Note: the PDK is modified. The flow below ran on ASAP7 with modified .lib files, in which the cells' delays, pin capacitances and power were randomly rescaled. The results are therefore not those of the original ASAP7. The other PDK files (.lef, .gds, wire RC) are unchanged.

### config.mk
export PLATFORM = asap7
export DESIGN_NAME = fetch_stage
export DESIGN_NICKNAME = d
export VERILOG_FILES = /design/src/rtl/mips_fetch_pkg.sv /design/src/rtl/fetch_next_pc.sv /design/src/rtl/fetch_stage.sv
export SDC_FILE = /design/constraint.sdc
export NUM_CORES = 1
export LEC_CHECK = 0
export BUFFER_PORTS_ARGS = -buffer_cell BUFx4_ASAP7_75t_R
export CAP_MARGIN = 20
export CORE_UTILIZATION = 45
export CORNER = WC
export CTS_CLUSTER_DIAMETER = 20
export DETAILED_ROUTE_END_ITERATION = 6
export PLACE_DENSITY = 0.71
export REMOVE_ABC_BUFFERS = 1
export SLEW_MARGIN = 10
export SYNTH_ARGS = -nofsm -noshare
export SYNTH_HDL_FRONTEND = slang
export SYNTH_SLANG_ARGS = --single-unit
export WC_NLDM_LIB_FILES = /design/modified/asap7sc7p5t_AO_RVT_SS_nldm_211120.lib /design/modified/asap7sc7p5t_INVBUF_RVT_SS_nldm_220122.lib /design/modified/asap7sc7p5t_OA_RVT_SS_nldm_211120.lib /design/modified/asap7sc7p5t_SIMPLE_RVT_SS_nldm_211120.lib /design/modified/asap7sc7p5t_SEQ_RVT_SS_nldm_220123.lib
### constraint.sdc
# times in ps, capacitances in fF
create_clock -name clk -period 430 [get_ports clk]
set_input_delay 64.5 -clock clk [delete_from_list [all_inputs] [get_ports clk]]
set_output_delay 64.5 -clock clk [all_outputs]
set_load 3 [all_outputs]
### src/rtl/mips_fetch_pkg.sv
// Shared types and constants for the MIPS32 instruction-fetch stage.
// The optional FETCH_ALIGN_CHECK_EN macro is consumed by fetch_stage and
// fetch_next_pc; this package is the same in both builds.
package mips_fetch_pkg;

    // Fetch sequencer states.
    typedef enum logic [1:0] {
        ST_REQ   = 2'd0,  // request outstanding to instruction memory
        ST_HOLD  = 2'd1,  // IF_OUT holds a complete fetch, waiting for ID
        ST_DRAIN = 2'd2   // swallowing the ack of a cancelled request
    } fetch_state_t;

    // Boot vector (kseg1 ROM).
    localparam logic [31:0] RESET_PC_DEFAULT = 32'hBFC0_0000;

    // Field layout of IF_OUT = {IR, PC}.
    localparam int IR_HI = 63;
    localparam int IR_LO = 32;
    localparam int PC_HI = 31;
    localparam int PC_LO = 0;

    // Clear the byte-offset bits so a PC always names a whole word.
    function automatic logic [31:0] force_word_align(input logic [31:0] addr);
        return {addr[31:2], 2'b00};
    endfunction

endpackage

### src/rtl/fetch_next_pc.sv
// Combinational next-PC select for the fetch stage.
// Priority: cancel target, then a branch arriving this cycle, then a
// remembered (pending) branch, else the sequential pc+4 (wraps mod 2^32).
// Without FETCH_ALIGN_CHECK_EN the low two bits are forced to zero, so a
// misaligned target silently becomes the enclosing word.
module fetch_next_pc
    import mips_fetch_pkg::*;
(
    input  logic        cancel,
    input  logic [31:0] cancel_target,
    input  logic        jbr,
    input  logic [31:0] jbr_target,
    input  logic        pend,
    input  logic [31:0] pend_target,
    input  logic [31:0] pc,
    output logic [31:0] next_pc
);

    logic [31:0] raw_pc;

    // Pick the redirect source by priority, sequential by default.
    always_comb begin
        raw_pc = pc + 32'd4;
        if (cancel) begin
            raw_pc = cancel_target;
        end else if (jbr) begin
            raw_pc = jbr_target;
        end else if (pend) begin
            raw_pc = pend_target;
        end
    end

`ifdef FETCH_ALIGN_CHECK_EN
    // Misaligned targets are kept so the stage can flag them.
    assign next_pc = raw_pc;
`else
    // Misaligned targets are rounded down to a word boundary.
    assign next_pc = force_word_align(raw_pc);
`endif

endmodule

### src/rtl/fetch_stage.sv
// Instruction-fetch stage: owns the PC, issues word reads, and presents
// {IR, PC} to the IF/ID register. Branches redirect after the delay slot,
// cancel redirects immediately and abandons any in-flight read.
// Optional macro FETCH_ALIGN_CHECK_EN: when defined, a misaligned PC is
// not fetched but handed to ID with PC_EXC_IF=1; when undefined, PCs are
// forced word-aligned and PC_EXC_IF is tied low.
//
// IF -> ID handshake: IF_over is "valid", ID_allow_in is "ready". A transfer
// happens on a clock edge where both are high. IF_over never depends on
// ID_allow_in, and while IF_over=1 and ID_allow_in=0, IF_OUT, IF_over and
// PC_EXC_IF stay unchanged. Only cancel (or reset) may withdraw IF_over.
module fetch_stage
    import mips_fetch_pkg::*;
#(
    parameter logic [31:0] RESET_PC = RESET_PC_DEFAULT
) (
    input  logic         clk,
    input  logic         reset,
    input  logic         cancel,
    input  logic [31:0]  cancel_target,
    input  logic         jbr,
    input  logic [31:0]  jbr_target,
    input  logic         ID_allow_in,
    output logic         inst_req,
    output logic [31:0]  inst_addr,
    input  logic         inst_ack,
    input  logic [31:0]  inst_rdata,
    output logic         IF_over,
    output logic [63:0]  IF_OUT,
    output logic         PC_EXC_IF,
    output fetch_state_t dbg_state
);

`ifdef FETCH_ALIGN_CHECK_EN
    localparam logic [31:0] BOOT_PC = RESET_PC;
`else
    localparam logic [31:0] BOOT_PC = force_word_align(RESET_PC);
`endif

    fetch_state_t state_q;
    fetch_state_t state_d;

    logic [31:0] pc_q;
    logic        pend_q;
    logic [31:0] pend_target_q;
    logic        if_over_q;
    logic [63:0] if_out_q;
    logic        pc_exc_q;

    logic [31:0] next_pc;
    logic        misaligned;
    logic        req_live;
    logic        handoff;
    logic        capture_data;
    logic        capture_exc;

`ifdef FETCH_ALIGN_CHECK_EN
    assign misaligned = (pc_q[1:0] != 2'b00);
`else
    assign misaligned = 1'b0;
`endif

    assign handoff      = if_over_q & ID_allow_in;
    assign capture_data = (state_q == ST_REQ) & ~misaligned & inst_ack;
    assign capture_exc  = (state_q == ST_REQ) & misaligned;

    fetch_next_pc u_next_pc (
        .cancel        (cancel),
        .cancel_target (cancel_target),
        .jbr           (jbr),
        .jbr_target    (jbr_target),
        .pend          (pend_q),
        .pend_target   (pend_target_q),
        .pc            (pc_q),
        .next_pc       (next_pc)
    );

    // Sequencer state register.
    always_ff @(posedge clk) begin
        if (reset) begin
            state_q <= ST_REQ;
        end else begin
            state_q <= state_d;
        end
    end

    // Next-state and memory request; cancel overrides the normal flow.
    always_comb begin
        state_d  = state_q;
        req_live = 1'b0;
        inst_req = 1'b0;
        if (state_q == ST_REQ && !misaligned) begin
            req_live = 1'b1;
            // Held low during reset so the first request follows reset release.
            inst_req = ~reset;
        end
        if (cancel) begin
            if (state_q == ST_DRAIN) begin
                // Still owed an ack from the earlier abandoned read.
                state_d = inst_ack ? ST_REQ : ST_DRAIN;
            end else if (req_live && !inst_ack) begin
                // A read is in flight; its ack must be swallowed.
                state_d = ST_DRAIN;
            end else begin
                state_d = ST_REQ;
            end
        end else begin
            unique case (state_q)
                ST_REQ: begin
                    if (misaligned || inst_ack) begin
                        state_d = ST_HOLD;
                    end
                end
                ST_HOLD: begin
                    if (handoff) begin
                        state_d = ST_REQ;
                    end
                end
                ST_DRAIN: begin
                    if (inst_ack) begin
                        state_d = ST_REQ;
                    end
                end
                default: state_d = ST_REQ;
            endcase
        end
    end

    // PC and branch-pending bookkeeping.
    always_ff @(posedge clk) begin
        if (reset) begin
            pc_q          <= BOOT_PC;
            pend_q        <= 1'b0;
            pend_target_q <= 32'b0;
        end else if (cancel) begin
            // Any branch seen alongside or before the cancel is discarded.
            pc_q   <= next_pc;
            pend_q <= 1'b0;
        end else if (handoff) begin
            // Delay slot (or plain instruction) leaves; move to its successor.
            pc_q   <= next_pc;
            pend_q <= 1'b0;
        end else if (jbr) begin
            // Delay slot not delivered yet: remember the target until it is.
            pend_q        <= 1'b1;
            pend_target_q <= jbr_target;
        end
    end

    // Output register toward IF/ID: capture on completion, drop on handoff/cancel.
    always_ff @(posedge clk) begin
        if (reset) begin
            if_over_q <= 1'b0;
            if_out_q  <= 64'b0;
            pc_exc_q  <= 1'b0;
        end else if (cancel || handoff) begin
            if_over_q <= 1'b0;
            pc_exc_q  <= 1'b0;
        end else if (capture_data) begin
            if_over_q              <= 1'b1;
            if_out_q[IR_HI:IR_LO] <= inst_rdata;
            if_out_q[PC_HI:PC_LO] <= pc_q;
            pc_exc_q               <= 1'b0;
        end else if (capture_exc) begin
            if_over_q              <= 1'b1;
            if_out_q[IR_HI:IR_LO] <= 32'b0;
            if_out_q[PC_HI:PC_LO] <= pc_q;
            pc_exc_q               <= 1'b1;
        end
    end

    assign inst_addr = pc_q;
    assign IF_over   = if_over_q;
    assign IF_OUT    = if_out_q;
    assign PC_EXC_IF = pc_exc_q;
    assign dbg_state = state_q;

endmodule

### asap7_excerpts/config.mk
# Some lines of asap7/config.mk
# The design's config.mk overrides what is set with ?=.
export DONT_USE_CELLS          = *x1p*_ASAP7* *xp*_ASAP7*
export DONT_USE_CELLS          += SDF* ICG*
export IO_PLACER_H             ?= M4
export IO_PLACER_V             ?= M5
export MIN_ROUTING_LAYER       ?= M2
export MIN_CLK_ROUTING_LAYER   ?= M4
export MAX_ROUTING_LAYER       ?= M7
### asap7_excerpts/tech.lef
# Some lines of asap7/lef/asap7_tech_1x_201209.lef
LAYER M1
  TYPE ROUTING ;
  DIRECTION VERTICAL ;
  PITCH 0.036 ;
  WIDTH 0.018 ;
END M1
LAYER M2
  TYPE ROUTING ;
  DIRECTION HORIZONTAL ;
  WIDTH 0.018 ;
  PITCH 0.045 0.036 ;
END M2
LAYER M3
  TYPE ROUTING ;
  DIRECTION VERTICAL ;
  PITCH 0.036 ;
  WIDTH 0.018 ;
END M3
LAYER M4
  TYPE ROUTING ;
  DIRECTION HORIZONTAL ;
  PITCH 0.048 ;
  WIDTH 0.024 ;
END M4
LAYER M5
  TYPE ROUTING ;
  DIRECTION VERTICAL ;
  PITCH 0.048 ;
  WIDTH 0.024 ;
END M5
LAYER M6
  TYPE ROUTING ;
  DIRECTION HORIZONTAL ;
  PITCH 0.064 ;
  WIDTH 0.032 ;
END M6
LAYER M7
  TYPE ROUTING ;
  DIRECTION VERTICAL ;
  PITCH 0.064 ;
  WIDTH 0.032 ;
  TYPE ROUTING ;
  DIRECTION VERTICAL ;
END M7
# Some lines of asap7/lef/asap7sc7p5t_28_R_1x_220121a.lef
SITE asap7sc7p5t
  CLASS CORE ;
  SIZE 0.054 BY 0.270 ;
END asap7sc7p5t
### asap7_excerpts/setRC.tcl
# Some lines of asap7/setRC.tcl
# kohm/um and fF/um, for estimates until the routed wires are extracted.
set_layer_rc -layer M2 -resistance 4.62311E-02 -capacitance 1.84542E-01
set_layer_rc -layer M3 -resistance 3.63251E-02 -capacitance 1.53955E-01
set_layer_rc -layer M4 -resistance 2.03083E-02 -capacitance 1.89434E-01
set_layer_rc -layer M5 -resistance 1.93005E-02 -capacitance 1.71593E-01
set_layer_rc -layer M6 -resistance 1.18619E-02 -capacitance 1.76146E-01
set_layer_rc -layer M7 -resistance 1.25311E-02 -capacitance 1.47030E-01
set_wire_rc -signal -resistance 3.23151E-02 -capacitance 1.73323E-01
set_wire_rc -clock -resistance 5.13971E-02 -capacitance 1.44549E-01
### asap7_excerpts/modified/cells.lib
/* Modified .lib (not the original ASAP7 values) */
/* Excerpt of the modified library that the flow read. Cells: for some kinds of gate, the type with
   the most total area after synthesis (run 1). It also covers part of the worst setup path after
   synthesis (run 1). Delay tables are given for some arcs of that path, cut to the rows and columns
   near its slews and loads. Where several tables fit an arc's edges, the slowest sets its delay;
   tables that set no delay on this path are left out. Further tables are examples, with their first
   few index points only. Units and nominal conditions, the same in each file, are given once. Other
   cells, attributes and tables are omitted. */
/* /design/modified/asap7sc7p5t_AO_RVT_SS_nldm_211120.lib (modified) */
library (asap7sc7p5t_AO_RVT_SS_nldm_211120) {
  delay_model : table_lookup;
  capacitive_load_unit (1,ff);
  leakage_power_unit : "1pW";
  time_unit : "1ps";
  voltage_unit : "1V";
  input_threshold_pct_fall : 50;
  input_threshold_pct_rise : 50;
  nom_voltage : 0.63;
  output_threshold_pct_fall : 50;
  output_threshold_pct_rise : 50;
  slew_lower_threshold_pct_fall : 10;
  slew_lower_threshold_pct_rise : 10;
  slew_upper_threshold_pct_fall : 90;
  slew_upper_threshold_pct_rise : 90;
  lu_table_template (delay_template_7x7_x1) {
    variable_1 : input_net_transition;
    variable_2 : total_output_net_capacitance;
  }
  power_lut_template (power_template_7x7_x1) {
    variable_1 : input_transition_time;
    variable_2 : total_output_net_capacitance;
  }
  cell (AO21x1_ASAP7_75t_R) {
    area : 0.08748;
    leakage_power () {
      value : 989.253;
    }
    pin (Y) {
      direction : output;
      function : "(A1 * A2) + (B)";
      internal_power () {
        related_pin : "B";
        when : "(!A1 * !A2)";
        rise_power (power_template_7x7_x1) {
          index_1 ("5, 10");
          index_2 ("0.72, 1.44");
          values ( \
            "0.132108, 0.136442", \
            "0.128281, 0.132783" \
          );
        }
      }
    }
    pin (A1) {
      direction : input;
      capacitance : 0.545376;
    }
    pin (A2) {
      direction : input;
      capacitance : 0.559947;
    }
    pin (B) {
      direction : input;
      capacitance : 0.560889;
    }
  }
  cell (AO221x2_ASAP7_75t_R) {
    area : 0.16038;
    pin (Y) {
      direction : output;
      function : "(A1 * A2) + (B1 * B2) + (C)";
      timing () {
        related_pin : "C";
        timing_sense : positive_unate;
        timing_type : combinational;
        when : "(A1 * !A2 * !B1 * !B2)";
        cell_rise (delay_template_7x7_x1) {
          index_1 ("20, 40");
          index_2 ("1.44, 2.88");
          values ( \
            "30.7354, 35.6835", \
            "37.4316, 42.3702" \
          );
        }
      }
    }
    pin (A1) {
      direction : input;
      capacitance : 0.462677;
    }
    pin (A2) {
      direction : input;
      capacitance : 0.428845;
    }
    pin (B1) {
      direction : input;
      capacitance : 0.512579;
    }
    pin (B2) {
      direction : input;
      capacitance : 0.477623;
    }
    pin (C) {
      direction : input;
      capacitance : 0.474681;
    }
  }
}
/* /design/modified/asap7sc7p5t_INVBUF_RVT_SS_nldm_220122.lib (modified) */
library (asap7sc7p5t_INVBUF_RVT_SS_nldm_211120) {
  lu_table_template (delay_template_7x7_x1) {
    variable_1 : input_net_transition;
    variable_2 : total_output_net_capacitance;
  }
  cell (BUFx2_ASAP7_75t_R) {
    area : 0.0729;
    leakage_power () {
      value : 1037.25;
    }
    pin (Y) {
      direction : output;
      function : "A";
    }
    pin (A) {
      direction : input;
      capacitance : 0.602735;
    }
  }
  cell (BUFx6f_ASAP7_75t_R) {
    area : 0.1458;
    pin (Y) {
      direction : output;
      function : "A";
      timing () {
        related_pin : "A";
        timing_sense : positive_unate;
        timing_type : combinational;
        cell_fall (delay_template_7x7_x1) {
          index_1 ("10, 20, 40");
          index_2 ("2.88, 5.76, 11.52");
          values ( \
            "24.8186, 28.0702, 33.5423", \
            "28.232, 31.5487, 37.0813", \
            "34.975, 38.3143, 43.818" \
          );
        }
      }
    }
    pin (A) {
      direction : input;
      capacitance : 1.3319;
    }
  }
  cell (INVx1_ASAP7_75t_R) {
    area : 0.04374;
    leakage_power () {
      value : 325.293;
    }
    pin (Y) {
      direction : output;
      function : "!A";
      timing () {
        related_pin : "A";
        timing_sense : negative_unate;
        timing_type : combinational;
        cell_rise (delay_template_7x7_x1) {
          index_1 ("5, 10");
          index_2 ("0.72, 1.44");
          values ( \
            "9.93603, 14.6233", \
            "11.7055, 16.4251" \
          );
        }
      }
    }
    pin (A) {
      direction : input;
      capacitance : 0.572978;
    }
  }
}
/* /design/modified/asap7sc7p5t_OA_RVT_SS_nldm_211120.lib (modified) */
library (asap7sc7p5t_OA_RVT_SS_nldm_211120) {
  lu_table_template (delay_template_7x7_x1) {
    variable_1 : input_net_transition;
    variable_2 : total_output_net_capacitance;
  }
  power_lut_template (power_template_7x7_x1) {
    variable_1 : input_transition_time;
    variable_2 : total_output_net_capacitance;
  }
  cell (OA211x2_ASAP7_75t_R) {
    area : 0.11664;
    leakage_power () {
      value : 1099.91;
    }
    pin (Y) {
      direction : output;
      function : "(A1 * B * C) + (A2 * B * C)";
      timing () {
        related_pin : "A1";
        timing_sense : positive_unate;
        timing_type : combinational;
        cell_rise (delay_template_7x7_x1) {
          index_1 ("5, 10, 20");
          index_2 ("1.44, 2.88, 5.76");
          values ( \
            "29.1321, 34.156, 42.5655", \
            "30.2005, 35.212, 43.6317", \
            "32.4807, 37.5069, 45.9119" \
          );
        }
      }
      internal_power () {
        related_pin : "C";
        when : "(!A1 * A2 * B)";
        rise_power (power_template_7x7_x1) {
          index_1 ("5, 10");
          index_2 ("1.44, 2.88");
          values ( \
            "0.173045, 0.17758", \
            "0.172231, 0.176779" \
          );
        }
      }
    }
    pin (A1) {
      direction : input;
      capacitance : 0.615424;
    }
    pin (A2) {
      direction : input;
      capacitance : 0.654708;
    }
    pin (B) {
      direction : input;
      capacitance : 0.496321;
    }
    pin (C) {
      direction : input;
      capacitance : 0.510212;
    }
  }
}
/* /design/modified/asap7sc7p5t_SIMPLE_RVT_SS_nldm_211120.lib (modified) */
library (asap7sc7p5t_SIMPLE_RVT_SS_nldm_211120) {
  lu_table_template (delay_template_7x7_x1) {
    variable_1 : input_net_transition;
    variable_2 : total_output_net_capacitance;
  }
  cell (AND2x2_ASAP7_75t_R) {
    area : 0.08748;
    leakage_power () {
      value : 1106.65;
    }
    pin (Y) {
      direction : output;
      function : "(A * B)";
    }
    pin (A) {
      direction : input;
      capacitance : 0.398271;
    }
    pin (B) {
      direction : input;
      capacitance : 0.436445;
    }
  }
  cell (AND5x1_ASAP7_75t_R) {
    area : 0.11664;
    pin (Y) {
      direction : output;
      function : "(A * B * C * D * E)";
      timing () {
        related_pin : "D";
        timing_sense : positive_unate;
        timing_type : combinational;
        cell_rise (delay_template_7x7_x1) {
          index_1 ("20, 40");
          index_2 ("5.76, 11.52, 23.04");
          values ( \
            "106.607, 149.289, 232.821", \
            "110.691, 153.381, 236.928" \
          );
        }
      }
    }
    pin (A) {
      direction : input;
      capacitance : 0.428111;
    }
    pin (B) {
      direction : input;
      capacitance : 0.385447;
    }
    pin (C) {
      direction : input;
      capacitance : 0.384268;
    }
    pin (D) {
      direction : input;
      capacitance : 0.384012;
    }
    pin (E) {
      direction : input;
      capacitance : 0.41785;
    }
  }
  cell (NAND2x1_ASAP7_75t_R) {
    area : 0.08748;
    leakage_power () {
      value : 999.502;
    }
    pin (Y) {
      direction : output;
      function : "(!A) + (!B)";
    }
    pin (A) {
      direction : input;
      capacitance : 1.08213;
    }
    pin (B) {
      direction : input;
      capacitance : 1.0816;
    }
  }
  cell (NAND3x1_ASAP7_75t_R) {
    area : 0.16038;
    pin (Y) {
      direction : output;
      function : "(!A) + (!B) + (!C)";
      timing () {
        related_pin : "C";
        timing_sense : negative_unate;
        timing_type : combinational;
        cell_rise (delay_template_7x7_x1) {
          index_1 ("20, 40");
          index_2 ("0.72, 1.44");
          values ( \
            "22.6263, 27.0176", \
            "29.1327, 33.5231" \
          );
        }
      }
    }
    pin (A) {
      direction : input;
      capacitance : 1.4102;
    }
    pin (B) {
      direction : input;
      capacitance : 1.3702;
    }
    pin (C) {
      direction : input;
      capacitance : 1.30956;
    }
  }
  cell (NOR2x1_ASAP7_75t_R) {
    area : 0.08748;
    leakage_power () {
      value : 892.67;
    }
    pin (Y) {
      direction : output;
      function : "(!A * !B)";
      timing () {
        related_pin : "A";
        timing_sense : negative_unate;
        timing_type : combinational;
        cell_rise (delay_template_7x7_x1) {
          index_1 ("5, 10");
          index_2 ("0.72, 1.44");
          values ( \
            "12.5502, 16.7353", \
            "14.0191, 18.2353" \
          );
        }
      }
    }
    pin (A) {
      direction : input;
      capacitance : 1.20346;
    }
    pin (B) {
      direction : input;
      capacitance : 1.22324;
    }
  }
  cell (OR3x1_ASAP7_75t_R) {
    area : 0.08748;
    leakage_power () {
      value : 709.027;
    }
    pin (Y) {
      direction : output;
      function : "(A) + (B) + (C)";
    }
    pin (A) {
      direction : input;
      capacitance : 0.746883;
    }
    pin (B) {
      direction : input;
      capacitance : 0.694828;
    }
    pin (C) {
      direction : input;
      capacitance : 0.695537;
    }
  }
  cell (OR4x1_ASAP7_75t_R) {
    area : 0.10206;
    pin (Y) {
      direction : output;
      function : "(A) + (B) + (C) + (D)";
      timing () {
        related_pin : "D";
        timing_sense : positive_unate;
        timing_type : combinational;
        cell_fall (delay_template_7x7_x1) {
          index_1 ("10, 20");
          index_2 ("0.72, 1.44, 2.88");
          values ( \
            "38.2207, 42.3851, 49.0499", \
            "39.4053, 43.5751, 50.2379" \
          );
        }
      }
    }
    pin (A) {
      direction : input;
      capacitance : 0.753424;
    }
    pin (B) {
      direction : input;
      capacitance : 0.693437;
    }
    pin (C) {
      direction : input;
      capacitance : 0.68796;
    }
    pin (D) {
      direction : input;
      capacitance : 0.713927;
    }
  }
  cell (TIELOx1_ASAP7_75t_R) {
    area : 0.04374;
    leakage_power () {
      value : 1.05467;
    }
    pin (L) {
      direction : output;
      function : "0";
    }
  }
  cell (XNOR2x2_ASAP7_75t_R) {
    area : 0.16038;
    leakage_power () {
      value : 3017.56;
    }
    pin (Y) {
      direction : output;
      function : "(A * B) + (!A * !B)";
      timing () {
        related_pin : "A";
        timing_sense : positive_unate;
        timing_type : combinational;
        when : "B";
        cell_rise (delay_template_7x7_x1) {
          index_1 ("5, 10, 20");
          index_2 ("1.44, 2.88");
          values ( \
            "23.5249, 27.8664", \
            "24.5012, 28.8443", \
            "26.4254, 30.7605" \
          );
        }
      }
    }
    pin (A) {
      direction : input;
      capacitance : 1.03752;
    }
    pin (B) {
      direction : input;
      capacitance : 0.98761;
    }
  }
}
/* /design/modified/asap7sc7p5t_SEQ_RVT_SS_nldm_220123.lib (modified) */
library (asap7sc7p5t_SEQ_RVT_SS_nldm_220123) {
  lu_table_template (delay_template_7x7) {
    variable_1 : input_net_transition;
    variable_2 : total_output_net_capacitance;
  }
  power_lut_template (passive_power_template_7x1) {
    variable_1 : input_transition_time;
  }
  cell (DFFHQNx1_ASAP7_75t_R) {
    area : 0.2916;
    leakage_power () {
      value : 1448.19;
    }
    pin (QN) {
      direction : output;
      function : "IQN";
      timing () {
        related_pin : "CLK";
        timing_sense : non_unate;
        timing_type : rising_edge;
        cell_fall (delay_template_7x7) {
          index_1 ("5, 10");
          index_2 ("2.88, 5.76, 11.52");
          values ( \
            "69.5536, 84.2141, 108.237", \
            "70.9563, 85.6209, 109.64" \
          );
        }
      }
    }
    pin (CLK) {
      direction : input;
      capacitance : 0.598495;
      internal_power () {
        when : "(!D * !QN)";
        fall_power (passive_power_template_7x1) {
          index_1 ("5, 10");
          values ( \
            "0.898091, 0.893906" \
          );
        }
      }
    }
    pin (D) {
      direction : input;
      capacitance : 0.703133;
    }
    ff (IQN,IQNN) {
      clocked_on : "CLK";
      next_state : "!D";
    }
  }
}
# results with the modified .lib
Word level (Yosys, flattened, before mapping)
Cells that the tools add are included.
- bits in registers: 130
- bits of input ports: 102
- output and inout port bits: 101
- logic and storage cells: 45
- $add $sub $neg: 1
- muxes and demuxes: 17
- reduce and logical (&&, ||, !) cells: 10
- equality and inequality tests: 5
- bitwise logic cells: 6
- operators with widths (operator ; count):
    two-way mux 32 bit ; 5
    two-way mux 64 bit ; 1
    adder 32 x 3 -> 32 bit (second input constant) ; 1
    two-way mux 2 bit ; 7
    inequality test 3 bit (second input constant) ; 3
    one-hot mux 2 bit (3 select lines) ; 1
    AND reduction 3 bit ; 2
    NOT 1 bit ; 4
    two-way mux 1 bit ; 3
    OR reduction 3 bit ; 1
    bitwise AND 1 bit ; 2
    == test 2 x 1 -> 1 bit (second input constant) ; 1
    == test 2 bit (second input constant) ; 1
    logical NOT 2 bit ; 1
    AND reduction 2 bit ; 1
    nonzero test 2 bit ; 1
    OR reduction 2 bit ; 1
    logical AND 1 bit ; 1
    logical NOT 1 bit ; 1
    logical OR 1 bit ; 1

Longest topological paths before layout
Gate-level depths: netlist (run 1).
- word-level depth: 6
- mapped depth: 8
- mapped depth without buffers: 6

By module
Synthesis (run 1) repeated with hierarchy kept, for this count alone.
- cell total of the unflattened synthesis: 825
- area total of the unflattened synthesis: 103.197 um2
- by module, submodules not included (module ; cells an instance ; area an instance (um2) ; sequential area each (um2) ; times used):
    fetch_stage ; 589 ; 77.449 ; 38.491 ; 1
    fetch_next_pc ; 236 ; 25.748 ; 0.000 ; 1

Worst setup path after synthesis (run 1)
OpenSTA, ideal clock, no wires.
- path type: register -> register
- start: register pc_q[3], in the netlist inst_addr[3]
- end: register pc_q[21], in the netlist inst_addr[21]
- buffers on the path: 1
- data required time: 407.4 ps
- arrival time: 380.5 ps
- clock period less this slack: 403.1 ps
- stages on the path, launching flop included: 8
- setup time: 22.6 ps
- path slack: 26.9 ps
- cell sequence: DFFHQNx1 -> OR5x1 -> BUFx6f -> OR4x1 -> OR4x1 -> NAND3x1 -> AND5x1 -> AO221x2
- word-level cells in the longest chain between the ends: 6
- RTL lines (what ; line ; text):
    from (decl) ; fetch_stage.sv:43 ; logic [31:0] pc_q;
    from (signal assigned) ; fetch_stage.sv:137 ; pc_q <= next_pc;
    from (signal assigned) ; fetch_stage.sv:141 ; pc_q <= next_pc;
    adder 32 x 3 -> 32 bit (*) ; fetch_next_pc.sv:23 ; raw_pc = pc + 32'd4;
    two-way mux 32 bit (*) ; fetch_next_pc.sv:28 ; end else if (pend) begin
    two-way mux 32 bit (*) ; fetch_next_pc.sv:26 ; end else if (jbr) begin
    two-way mux 32 bit (*) ; fetch_next_pc.sv:24 ; if (cancel) begin
    two-way mux 32 bit ; fetch_stage.sv:139 ; end else if (handoff) begin
    two-way mux 32 bit (*) ; fetch_stage.sv:135 ; end else if (cancel) begin
Every way passes the cells marked *; elsewhere a longest branch is shown, timed or not. The select of a mux whose other input is x is not followed.
A chain may end at the register's enable or synchronous reset.

Final worst setup path (run 1)
- start: register pc_q[7], in the netlist inst_addr[7]
- end: output inst_addr[7]
- RTL lines (what ; line ; text):
    to (decl) ; fetch_stage.sv:25 ; output logic [31:0] inst_addr,
No word-level cell between the ends.

The excerpt's cells in the synthesized netlist (run 1)
- instances and area (library cell ; count ; area of all instances (um2)):
    DFFHQNx1 ; 126 ; 36.742
    OA211x2 ; 115 ; 13.414
    AO21x1 ; 87 ; 7.611
    NAND2x1 ; 72 ; 6.299
    INVx1 ; 111 ; 4.855
    BUFx2 ; 61 ; 4.447
    OR3x1 ; 25 ; 2.187
    OR4x1 ; 15 ; 1.531
    NOR2x1 ; 15 ; 1.312
    AND2x2 ; 11 ; 0.962
    XNOR2x2 ; 6 ; 0.962
    BUFx6f ; 2 ; 0.292
    AO221x2 ; 1 ; 0.160
    NAND3x1 ; 1 ; 0.160
    AND5x1 ; 1 ; 0.117
    TIELOx1 ; 1 ; 0.044
    other types (22) ; 116 ; 13.268
    all cells ; 766 ; 94.362

Cell delays on the worst setup path before layout (run 1)
OpenSTA, ideal clock, no wires.
- path type: register -> register
- clock arrival at the launching flip-flop: 0.0 ps
- arc by arc (library cell ; pins ; edges ; slew at the input (ps) ; load capacitance (fF) ; cell delay (ps) ; output arrival (ps)):
    DFFHQNx1 ; CLK->QN ; rise->fall ; 0.0 ; 5.31 ; 80.5 ; 80.5
    OR5x1 ; B->Y ; fall->fall ; 59.6 ; 1.33 ; 52.6 ; 133.1
    BUFx6f ; A->Y ; fall->fall ; 22.0 ; 6.89 ; 33.3 ; 166.4
    OR4x1 ; D->Y ; fall->fall ; 18.6 ; 2.23 ; 47.0 ; 213.4
    OR4x1 ; B->Y ; fall->fall ; 25.1 ; 2.39 ; 46.4 ; 259.8
    NAND3x1 ; C->Y ; fall->rise ; 26.0 ; 0.38 ; 22.5 ; 282.3
    AND5x1 ; D->Y ; rise->rise ; 23.7 ; 0.47 ; 68.2 ; 350.5
    AO221x2 ; C->Y ; rise->rise ; 25.5 ; 0.70 ; 30.0 ; 380.5
- arrival time: 380.5 ps
- data required time: 407.4 ps
- path slack: 26.9 ps

# results with the modified .lib
==> results of run 1 <==
cell usage after synthesis (all sizes together):
master,count
OAI21,11
OA21,23
AND5,1
OR4,15
NAND3,1
AND2,12
AOI211,1
AND3,10
OA211,115
OAI22,2
BUF,69
NAND2,73
TIELO,1
AND4,1
OR2,13
NOR3,1
OR5,3
AO222,1
INV,114
AO32,10
OA22,1
AOI221,1
AO221,17
NOR2,15
AO21,87
AO22,3
AOI21,6
OR3,25
XNOR2,8
DFFHQN,126
routing by layer:
metal | global-route usage | part of all wire
M7 | 0 | 0
M3 | 0.203 | 0.43
M2 | 0.279 | 0.40
M6 | 0 | 0
M4 | 0.0446 | 0.14
M5 | 0.0244 | 0.027
what timing repair did:
| item | in CTS | in global routing |
|---|---|---|
| hold buffers | 67 | 1 |
| endpoints found under the setup margin | 0 | 0 |
| setup buffers | 0 | 0 |
| hold endpoints to repair | 67 | 1 |
worst max path at each step:
stage / endpoint / slack (ps) / cells after the start
6_report: inst_addr[7] / 22 / 3
3_3_place_gp: IF_OUT[19] / 14 / 7
5_1_grt: inst_addr[7] / 8 / 3
2_1_floorplan: inst_addr[21] / -301 / 5
3_5_place_dp: IF_OUT[17] / 14 / 7
4_1_cts: inst_addr[7] / 19 / 3
worst max-delay path, stage by stage, from the launching register on:
cell	delay (ps)
DFFHQNx1	77
BUFx2	60
INVx1	30
BUFx4	49
power by group through the flow:
stage | registers, W | logic (W) | clock network, W
floorplan | 0.000630 | 0.000132 | 0
global placement | 0.000629 | 0.000220 | 0
detailed placement | 0.000630 | 0.000220 | 0
CTS | 0.000612 | 0.000233 | 0.000389
global route | 0.000613 | 0.000240 | 0.000400
finish | 0.000612 | 0.000233 | 0.000387
state kept, by name (all words and copies together) (netlist names):
signal,flops
IF_OUT,62
dbg_state,2
inst_addr,30
pend_q,1
pend_target_q,30
IF_over,1
kinds of logic (layout without fill, tap and decap cells):
family | count (synthesis) | in the layout | synth area share
other | 1 | 5 | 0.000464
buffers and inverters | 183 | 438 | 0.109
AOI/OAI and AO/OA | 278 | 278 | 0.322
and+or+nand+nor | 170 | 170 | 0.165
xor gates and xnor gates | 8 | 8 | 0.0139
DFF | 126 | 126 | 0.389
per-stage QoR:
| stage | TNS, ps | area (um2) | total power, W |
|---|---|---|---|
| 2_1_floorplan | -18655 | 89.3 | 0.000762 |
| 3_3_place_gp | 0 | 115 | 0.000849 |
| 3_5_place_dp | 0 | 115 | 0.000849 |
| 4_1_cts | 0 | 125 | 0.00123 |
| 5_1_grt | 0 | 125 | 0.00125 |
| 6_report | 0 | 125 | 0.00123 |
area by class of cell:
cell class / count / area, um2 / share of cell area
Timing Repair Buffer: 294 / 27.3 / 0.219
Clock inverter: 5 / 0.408 / 0.00328
Multi-Input combinational cell: 456 / 47.3 / 0.379
Sequential cell: 126 / 36.8 / 0.295
Inverter: 114 / 5.09 / 0.0408
Tie cell: 5 / 0.219 / 0.00175
Tap cell: 106 / 3.09 / 0.0248
Clock buffer: 25 / 4.46 / 0.0358
==> results.json, run 1 <==
{
  "gp_congestion": 0.585,
  "yosysWarnings": 1,
  "die_area_um2": 272,
  "status": "finished, final reports clean",
  "internal_power_w": 0.000991,
  "hold_end": "inst_addr[7]",
  "synth_top_area_frac": 0.389,
  "r2r_slack_ps": 39,
  "first_iter_violations": 258,
  "cap_violations": 0,
  "ys_ff_latch": 126,
  "io_pins": 203,
  "max_freq_ghz": 2.45,
  "power.share.switching": 0.195,
  "ant_nets": 0,
  "die_w_um": 16.5,
  "cts_tree": "done",
  "finalHoldViolCount": 0,
  "p_switching_w": 0.000240,
  "crit_required_ps": 366,
  "r2r-end": "inst_addr[12]",
  "endpoint_kind": "output port",
  "relSlewSlack": 0.495,
  "design.core.area_um2": 206,
  "wl_um": 2520,
  "drive_gt1_frac": 0.491,
  "seq_area_frac_synth": 0.389,
  "crit_type": "register to output port",
  "power_density_mw_per_mm2": 9890,
  "layout_common_cells": "194 x BUFx4, 125 x DFFHQNx1, 115 x OA211x2",
  "synth_area_leaders": "DFFHQNx1 39%, OA211x2 14%, AO21x1 8.1%, NAND2x1 6.7%, INVx1 5.1%",
  "fin_skew_ps": 7.91,
  "syn_avg_cell_area_um2": 0.123,
  "nets": 1116,
  "grt_pass1_wl_um": 3830,
  "cp_max_fo": 7,
  "critPathArrivalTime_ps": 344,
  "hold_path_class": "input port to register",
  "start_kind": "register",
  "utilization": 0.604,
  "cts-root-buf": "BUFx4",
  "num_vias": 8192,
  "clock_latency_ps": 128,
  "grt_pass1_vias": 7324,
  "r2r_cells": 7,
  "wl_m2_um": 1010,
  "r2r-start": "inst_addr[4]",
  "row_count": 53,
  "p_comb_frac": 0.189,
  "start_util": 0.457,
  "worstMarginPinSlew_ps": 162,
  "cts.path.max_buffers": 2,
  "worstHoldPathCells": 3,
  "vdd_drop_max_mv": 4.12,
  "cts_repair_resize_count": 0,
  "power_leakage_nw": 890,
  "seqPwrFrac": 0.497,
  "layout.cells.non_filler": 1131,
  "numClockSinks": 126,
  "clkTransAtPathRegs_ps": 23,
  "rsz0062_at_grt": "no",
  "yosysUniqueCellTypes": 38,
  "setup_ws_ps": 21.9,
  "slew_viol_final": 0,
  "netlist_area_um2": 94.4,
  "cts_buffers": 17,
  "dp_hpwl_um": 1800,
  "area_delta_synth_final_pct": 32.1,
  "drc": 0,
  "grtUsageTotal": 0.112,
  "port_buffers": 193,
  "period_share": 0.949,
  "drt-wirelength-per-cell_um": 2.23,
  "critical_path.startpoint": "inst_addr[7]",
  "post-place-ws_ps": 14.0,
  "dr.pass1.iters": 4,
  "dr_wl_m4_um": 352,
  "fillers": 1088,
  "placed_cells": 1033,
  "grt_start_max_net_pins": 39,
  "grt_overflow": 0,
  "final-setup-viol-count": 0,
  "antennaDiodeCount": 0,
  "pwr-share-clk": 0.314,
  "hold_ws_ps": 7.26,
  "worst_hold_startpoint": "cancel_target[7]",
  "die_height_um": 16.5,
  "wl_m3_um": 1090,
  "cts_max_level": 4,
  "layout_commonest_cell": "BUFx4",
  "vias_per_cell": 7.24,
  "layout_min_cycle_time_ps": 408,
  "yosysTopAreaCell": "DFFHQNx1",
  "synthCells": 766
}
(Power assumes the default switching activity.)
==> run 2: changes to the inputs <==
--- a/config.mk
+++ b/config.mk
@@ -6,7 +6,6 @@
 export NUM_CORES = 1
 export LEC_CHECK = 0
 export BUFFER_PORTS_ARGS = -buffer_cell BUFx4_ASAP7_75t_R
-export CAP_MARGIN = 20
 export CORE_UTILIZATION = 45
 export CORNER = WC
 export CTS_CLUSTER_DIAMETER = 20
==> constraint.sdc (replaced) <==
# times in ps, capacitances in fF
create_clock -name clk -period 475 [get_ports clk]
set_input_delay 71.25 -clock clk [delete_from_list [all_inputs] [get_ports clk]]
set_output_delay 71.25 -clock clk [all_outputs]
set_load 3 [all_outputs]
# results with the modified .lib
==> results.json, run 2 (synthesis gave the netlist of run 1 again) <==
{
  "hold_path_class": "input port to register",
  "period_share": 0.887,
  "fin_skew_ps": 7.88,
  "cts-root-buf": "BUFx4",
  "vias_per_cell": 7.23,
  "status": "finished, final reports clean",
  "area_delta_synth_final_pct": 32.0,
  "row_count": 53,
  "p_total_w": 0.00114,
  "power_leakage_nw": 889,
  "numClockSinks": 126,
  "grt_start_max_net_pins": 43,
  "critPathArrivalTime_ps": 530,
  "vdd_drop_max_mv": 3.07,
  "layout_common_cells": "194 x BUFx4, 125 x DFFHQNx1, 115 x OA211x2",
  "finalHoldViolCount": 0,
  "start_kind": "register",
  "cp_max_fo": 9,
  "io_pins": 203,
  "cap_violations": 0,
  "wl_m3_um": 1090,
  "relSlewSlack": 0.260,
  "grt_pass1_wl_um": 3830,
  "layout.cells.non_filler": 1121,
  "layout_min_cycle_time_ps": 421,
  "dr_wl_m4_um": 321,
  "clock_latency_ps": 129,
  "first_iter_violations": 190,
  "endpoint_kind": "register",
  "drive_gt1_frac": 0.486,
  "layout_commonest_cell": "BUFx4",
  "rsz0062_at_grt": "no",
  "start_util": 0.457,
  "clkTransAtPathRegs_ps": 24,
  "crit_required_ps": 584,
  "final-setup-viol-count": 0,
  "cts_post_setup_buffers_inserted": 0,
  "crit_type": "register to register",
  "cts_max_level": 4,
  "ctsHoldBuffers": 64,
  "placed_cells": 1024,
  "num_vias": 8100,
  "gp_congestion": 0.573,
  "nets": 1104,
  "drt-wirelength-per-cell_um": 2.25,
  "grt_overflow": 0,
  "fillers": 1050,
  "dr.pass1.iters": 4,
  "cts_repair_resize_count": 0,
  "drc": 0,
  "design.core.area_um2": 206,
  "slew_viol_final": 0,
  "worstMarginPinSlew_ps": 237,
  "ant_nets": 0,
  "wl_m2_um": 1030,
  "wl_um": 2520,
  "grt_pass1_vias": 7436,
  "port_buffers": 193,
  "cts_buffers": 17,
  "power_density_mw_per_mm2": 9140,
  "die_height_um": 16.5,
  "max_freq_ghz": 2.37,
  "antennaDiodeCount": 0,
  "die_area_um2": 272,
  "die_w_um": 16.5,
  "dp_hpwl_um": 1750,
  "grtUsageTotal": 0.112,
  "cts.path.max_buffers": 2,
  "largest_reg_flops": 62,
  "cts_tree": "done"
}
-- run 2: through the flow --
stage / instance area, um2 / utilization / setup TNS (ps) / hold slack, ps / setup WS (ps)
floorplan: 89.3 / - / -13498 / 68.9 / -263
global placement: 114 / 0.554 / 0 / 71.8 / 51.4
detailed placement: 114 / 0.554 / 0 / 72.5 / 50.2
CTS: 124 / 0.603 / 0 / 1.51 / 57.8
global route: 125 / 0.603 / 0 / 0.127 / 50.7
finish: 125 / 0.603 / 0 / 4.71 / 53.9
-- run 2: cell type report --
class                      count  area (um2)  share of cell area
clock buffer                  25        4.65              0.0374
sequential                   126        36.8               0.295
clock inverter                 7       0.889             0.00714
tap                          106        3.09              0.0248
multi-input combinational    456        47.3               0.380
timing repair buffer         282        26.5               0.213
tie                            5       0.219             0.00176
inverter                     114        5.09              0.0409
-- run 2: per-layer routing --
metal / part of all wire / vias up / global-route usage
M6: 0 / 0 / 0
M1: - / 3128 / -
M3: 0.43 / 592 / 0.200
M4: 0.13 / 86 / 0.0421
M2: 0.41 / 4294 / 0.278
M7: 0 / - / 0
M5: 0.033 / 0 / 0.0298
-- run 2: power by group --
part | switching [W] | leakage [nW] | internal [W] | total, W
Combinational | 0.0000802 | 671 | 0.000127 | 0.000208
Sequential | 0.0000153 | 161 | 0.000540 | 0.000555
Clock | 0.000129 | 57.0 | 0.000245 | 0.000374
-- run 2: worst max-delay path: stages (launching register included) --
cell,delay [ps]
DFFHQNx1,82
OR5x1,86
OR4x1,56
OR4x1,48
NAND3x1,25
AND5x1,72
AO221x2,31
-- run 2: final timing paths --
| check | to | from | cells past startpoint | slack [ps] |
|---|---|---|---|---|
| max | inst_addr[21] | inst_addr[6] | 6 | 54 |
| min | dbg_state[1] | inst_ack | 4 | 5 |
| max reg2reg | inst_addr[21] | inst_addr[6] | 6 | 54 |
| min reg2reg | inst_addr[30] | inst_addr[30] | 1 | 73 |
==> run 3: changes to the inputs <==
--- a/config.mk
+++ b/config.mk
@@ -5,7 +5,7 @@
 export SDC_FILE = /design/constraint.sdc
 export NUM_CORES = 1
 export LEC_CHECK = 0
-export BUFFER_PORTS_ARGS = -buffer_cell BUFx4_ASAP7_75t_R
+export BUFFER_PORTS_ARGS = -buffer_cell BUFx2_ASAP7_75t_R
 export CORE_UTILIZATION = 45
 export CORNER = WC
 export CTS_CLUSTER_DIAMETER = 20
# results with the modified .lib
==> results.json, run 3 (synthesis gave the netlist of run 1 again) <==
{
  "io_pins": 203,
  "cts_repair_resize_count": 0,
  "design.core.area_um2": 206,
  "cts.path.max_buffers": 2,
  "r2r_cells": 6,
  "max_freq_ghz": 2.39,
  "wl_m3_um": 1090,
  "grt_pass1_vias": 7473,
  "seqPwrFrac": 0.511,
  "layout_common_cells": "286 x BUFx2, 125 x DFFHQNx1, 115 x OA211x2",
  "setup_ws_ps": 56.1,
  "grt_overflow": 0,
  "cts-root-buf": "BUFx4",
  "dp_hpwl_um": 1770,
  "num_vias": 8199,
  "dr.pass1.iters": 4,
  "dr_wl_m4_um": 334,
  "hold_path_class": "input port to register",
  "endpoint_kind": "register",
  "worstMarginPinSlew_ps": 181,
  "largest_reg_flops": 62,
  "start_kind": "register",
  "row_count": 53,
  "r2r_slack_ps": 56,
  "drive_gt1_frac": 0.490,
  "grt_start_max_net_pins": 49,
  "utilization": 0.576,
  "cap_violations": 0,
  "port_buffers": 193,
  "worst_hold_startpoint": "reset",
  "gp_congestion": 0.583,
  "post-place-ws_ps": 36.5,
  "period_share": 0.882,
  "rsz0062_at_grt": "no",
  "drt-wirelength-per-cell_um": 2.23,
  "die_w_um": 16.5,
  "ctsHoldBuffers": 69,
  "fin_skew_ps": 7.95,
  "cp_max_fo": 9,
  "start_util": 0.457,
  "hold_end": "inst_addr[2]",
  "worstHoldPathCells": 3,
  "fillers": 1114,
  "antennaDiodeCount": 0,
  "layout_min_cycle_time_ps": 419,
  "area_delta_synth_final_pct": 26.0,
  "vdd_drop_max_mv": 3.31,
  "clock_latency_ps": 129,
  "r2r-start": "inst_addr[6]",
  "grtUsageTotal": 0.111,
  "slew_viol_final": 0,
  "nets": 1115,
  "status": "finished, final reports clean",
  "internal_power_w": 0.000870,
  "cts_max_level": 4,
  "p_comb_frac": 0.172,
  "grt_pass1_wl_um": 3800,
  "die_area_um2": 272,
  "die_height_um": 16.5,
  "cts_buffers": 17,
  "power_density_mw_per_mm2": 9140,
  "first_iter_violations": 192,
  "numClockSinks": 126,
  "crit_type": "register to register",
  "drc": 0,
  "p_switching_w": 0.000216,
  "crit_required_ps": 584,
  "layout_commonest_cell": "BUFx2",
  "relSlewSlack": 0.434,
  "critPathArrivalTime_ps": 528,
  "power.share.switching": 0.199,
  "wl_m2_um": 1000,
  "ant_nets": 0,
  "r2r-end": "inst_addr[21]",
  "cts_tree": "done",
  "final-setup-viol-count": 0,
  "wl_um": 2510,
  "finalHoldViolCount": 0,
  "clkTransAtPathRegs_ps": 24,
  "vias_per_cell": 7.26,
  "cts_post_setup_buffers_inserted": 0,
  "power_leakage_nw": 779,
  "pwr-share-clk": 0.316
}
-- run 3: cell count changes in the layout (fill, tap and decap cells not counted), sizes merged --
cell,previous run,this run
INV,120,118
BUF,307,318
CKINVDC,1,0
-- run 3: final cells by class --
class / instances / area (um2) / area share
Multi-Input combinational cell: 456 / 47.3 / 0.398
Sequential cell: 126 / 36.8 / 0.309
Timing Repair Buffer: 293 / 21.7 / 0.182
Inverter: 114 / 5.09 / 0.0428
Clock buffer: 25 / 4.36 / 0.0367
Tap cell: 106 / 3.09 / 0.0260
Clock inverter: 4 / 0.423 / 0.00356
Tie cell: 5 / 0.219 / 0.00184
-- run 3: metal layers --
| layer | up-vias | global-route usage | share of wire |
|---|---|---|---|
| M1 | 3147 | - | - |
| M2 | 4337 | 0.273 | 0.40 |
| M3 | 629 | 0.205 | 0.44 |
| M4 | 86 | 0.0384 | 0.13 |
| M5 | 0 | 0.0279 | 0.032 |
| M6 | 0 | 0 | 0 |
| M7 | - | 0 | 0 |
-- run 3: worst max path at each step --
stage / start / endpoint / slack [ps]
global placement: cancel / IF_OUT[31] / 42
detailed placement: cancel / IF_OUT[25] / 36
CTS: inst_addr[6] / inst_addr[21] / 58
global route: inst_addr[5] / inst_addr[21] / 49
floorplan: reset / inst_addr[21] / -263
finish: inst_addr[6] / inst_addr[21] / 56
-- run 3: critical path, stage by stage, from the launching register on --
cell      delay, ps
DFFHQNx1         81
OR5x1            85
OR4x1            56
OR4x1            49
NAND3x1          25
AND5x1           70
AO221x2          31
-- run 3: metrics by stage --
stage          std cells  power [W]  TNS [ps]  cell area, um2  hold slack, ps
2_1_floorplan        701   0.000690    -13498            89.3            68.9
3_3_place_gp        1026   0.000746         0             109            71.6
3_5_place_dp        1026   0.000746         0             109            72.7
4_1_cts             1124    0.00109         0             119           0.341
5_1_grt             1129    0.00111         0             119          0.0740
6_report            1129    0.00109         0             119            4.98
-- run 3: power groups by stage --
stage	clock, W	combinational (W)	sequential, W
6_report	0.000344	0.000188	0.000556
5_1_grt	0.000355	0.000194	0.000556
4_1_cts	0.000346	0.000186	0.000555
3_5_place_dp	0	0.000175	0.000571
3_3_place_gp	0	0.000175	0.000571
2_1_floorplan	0	0.000120	0.000570
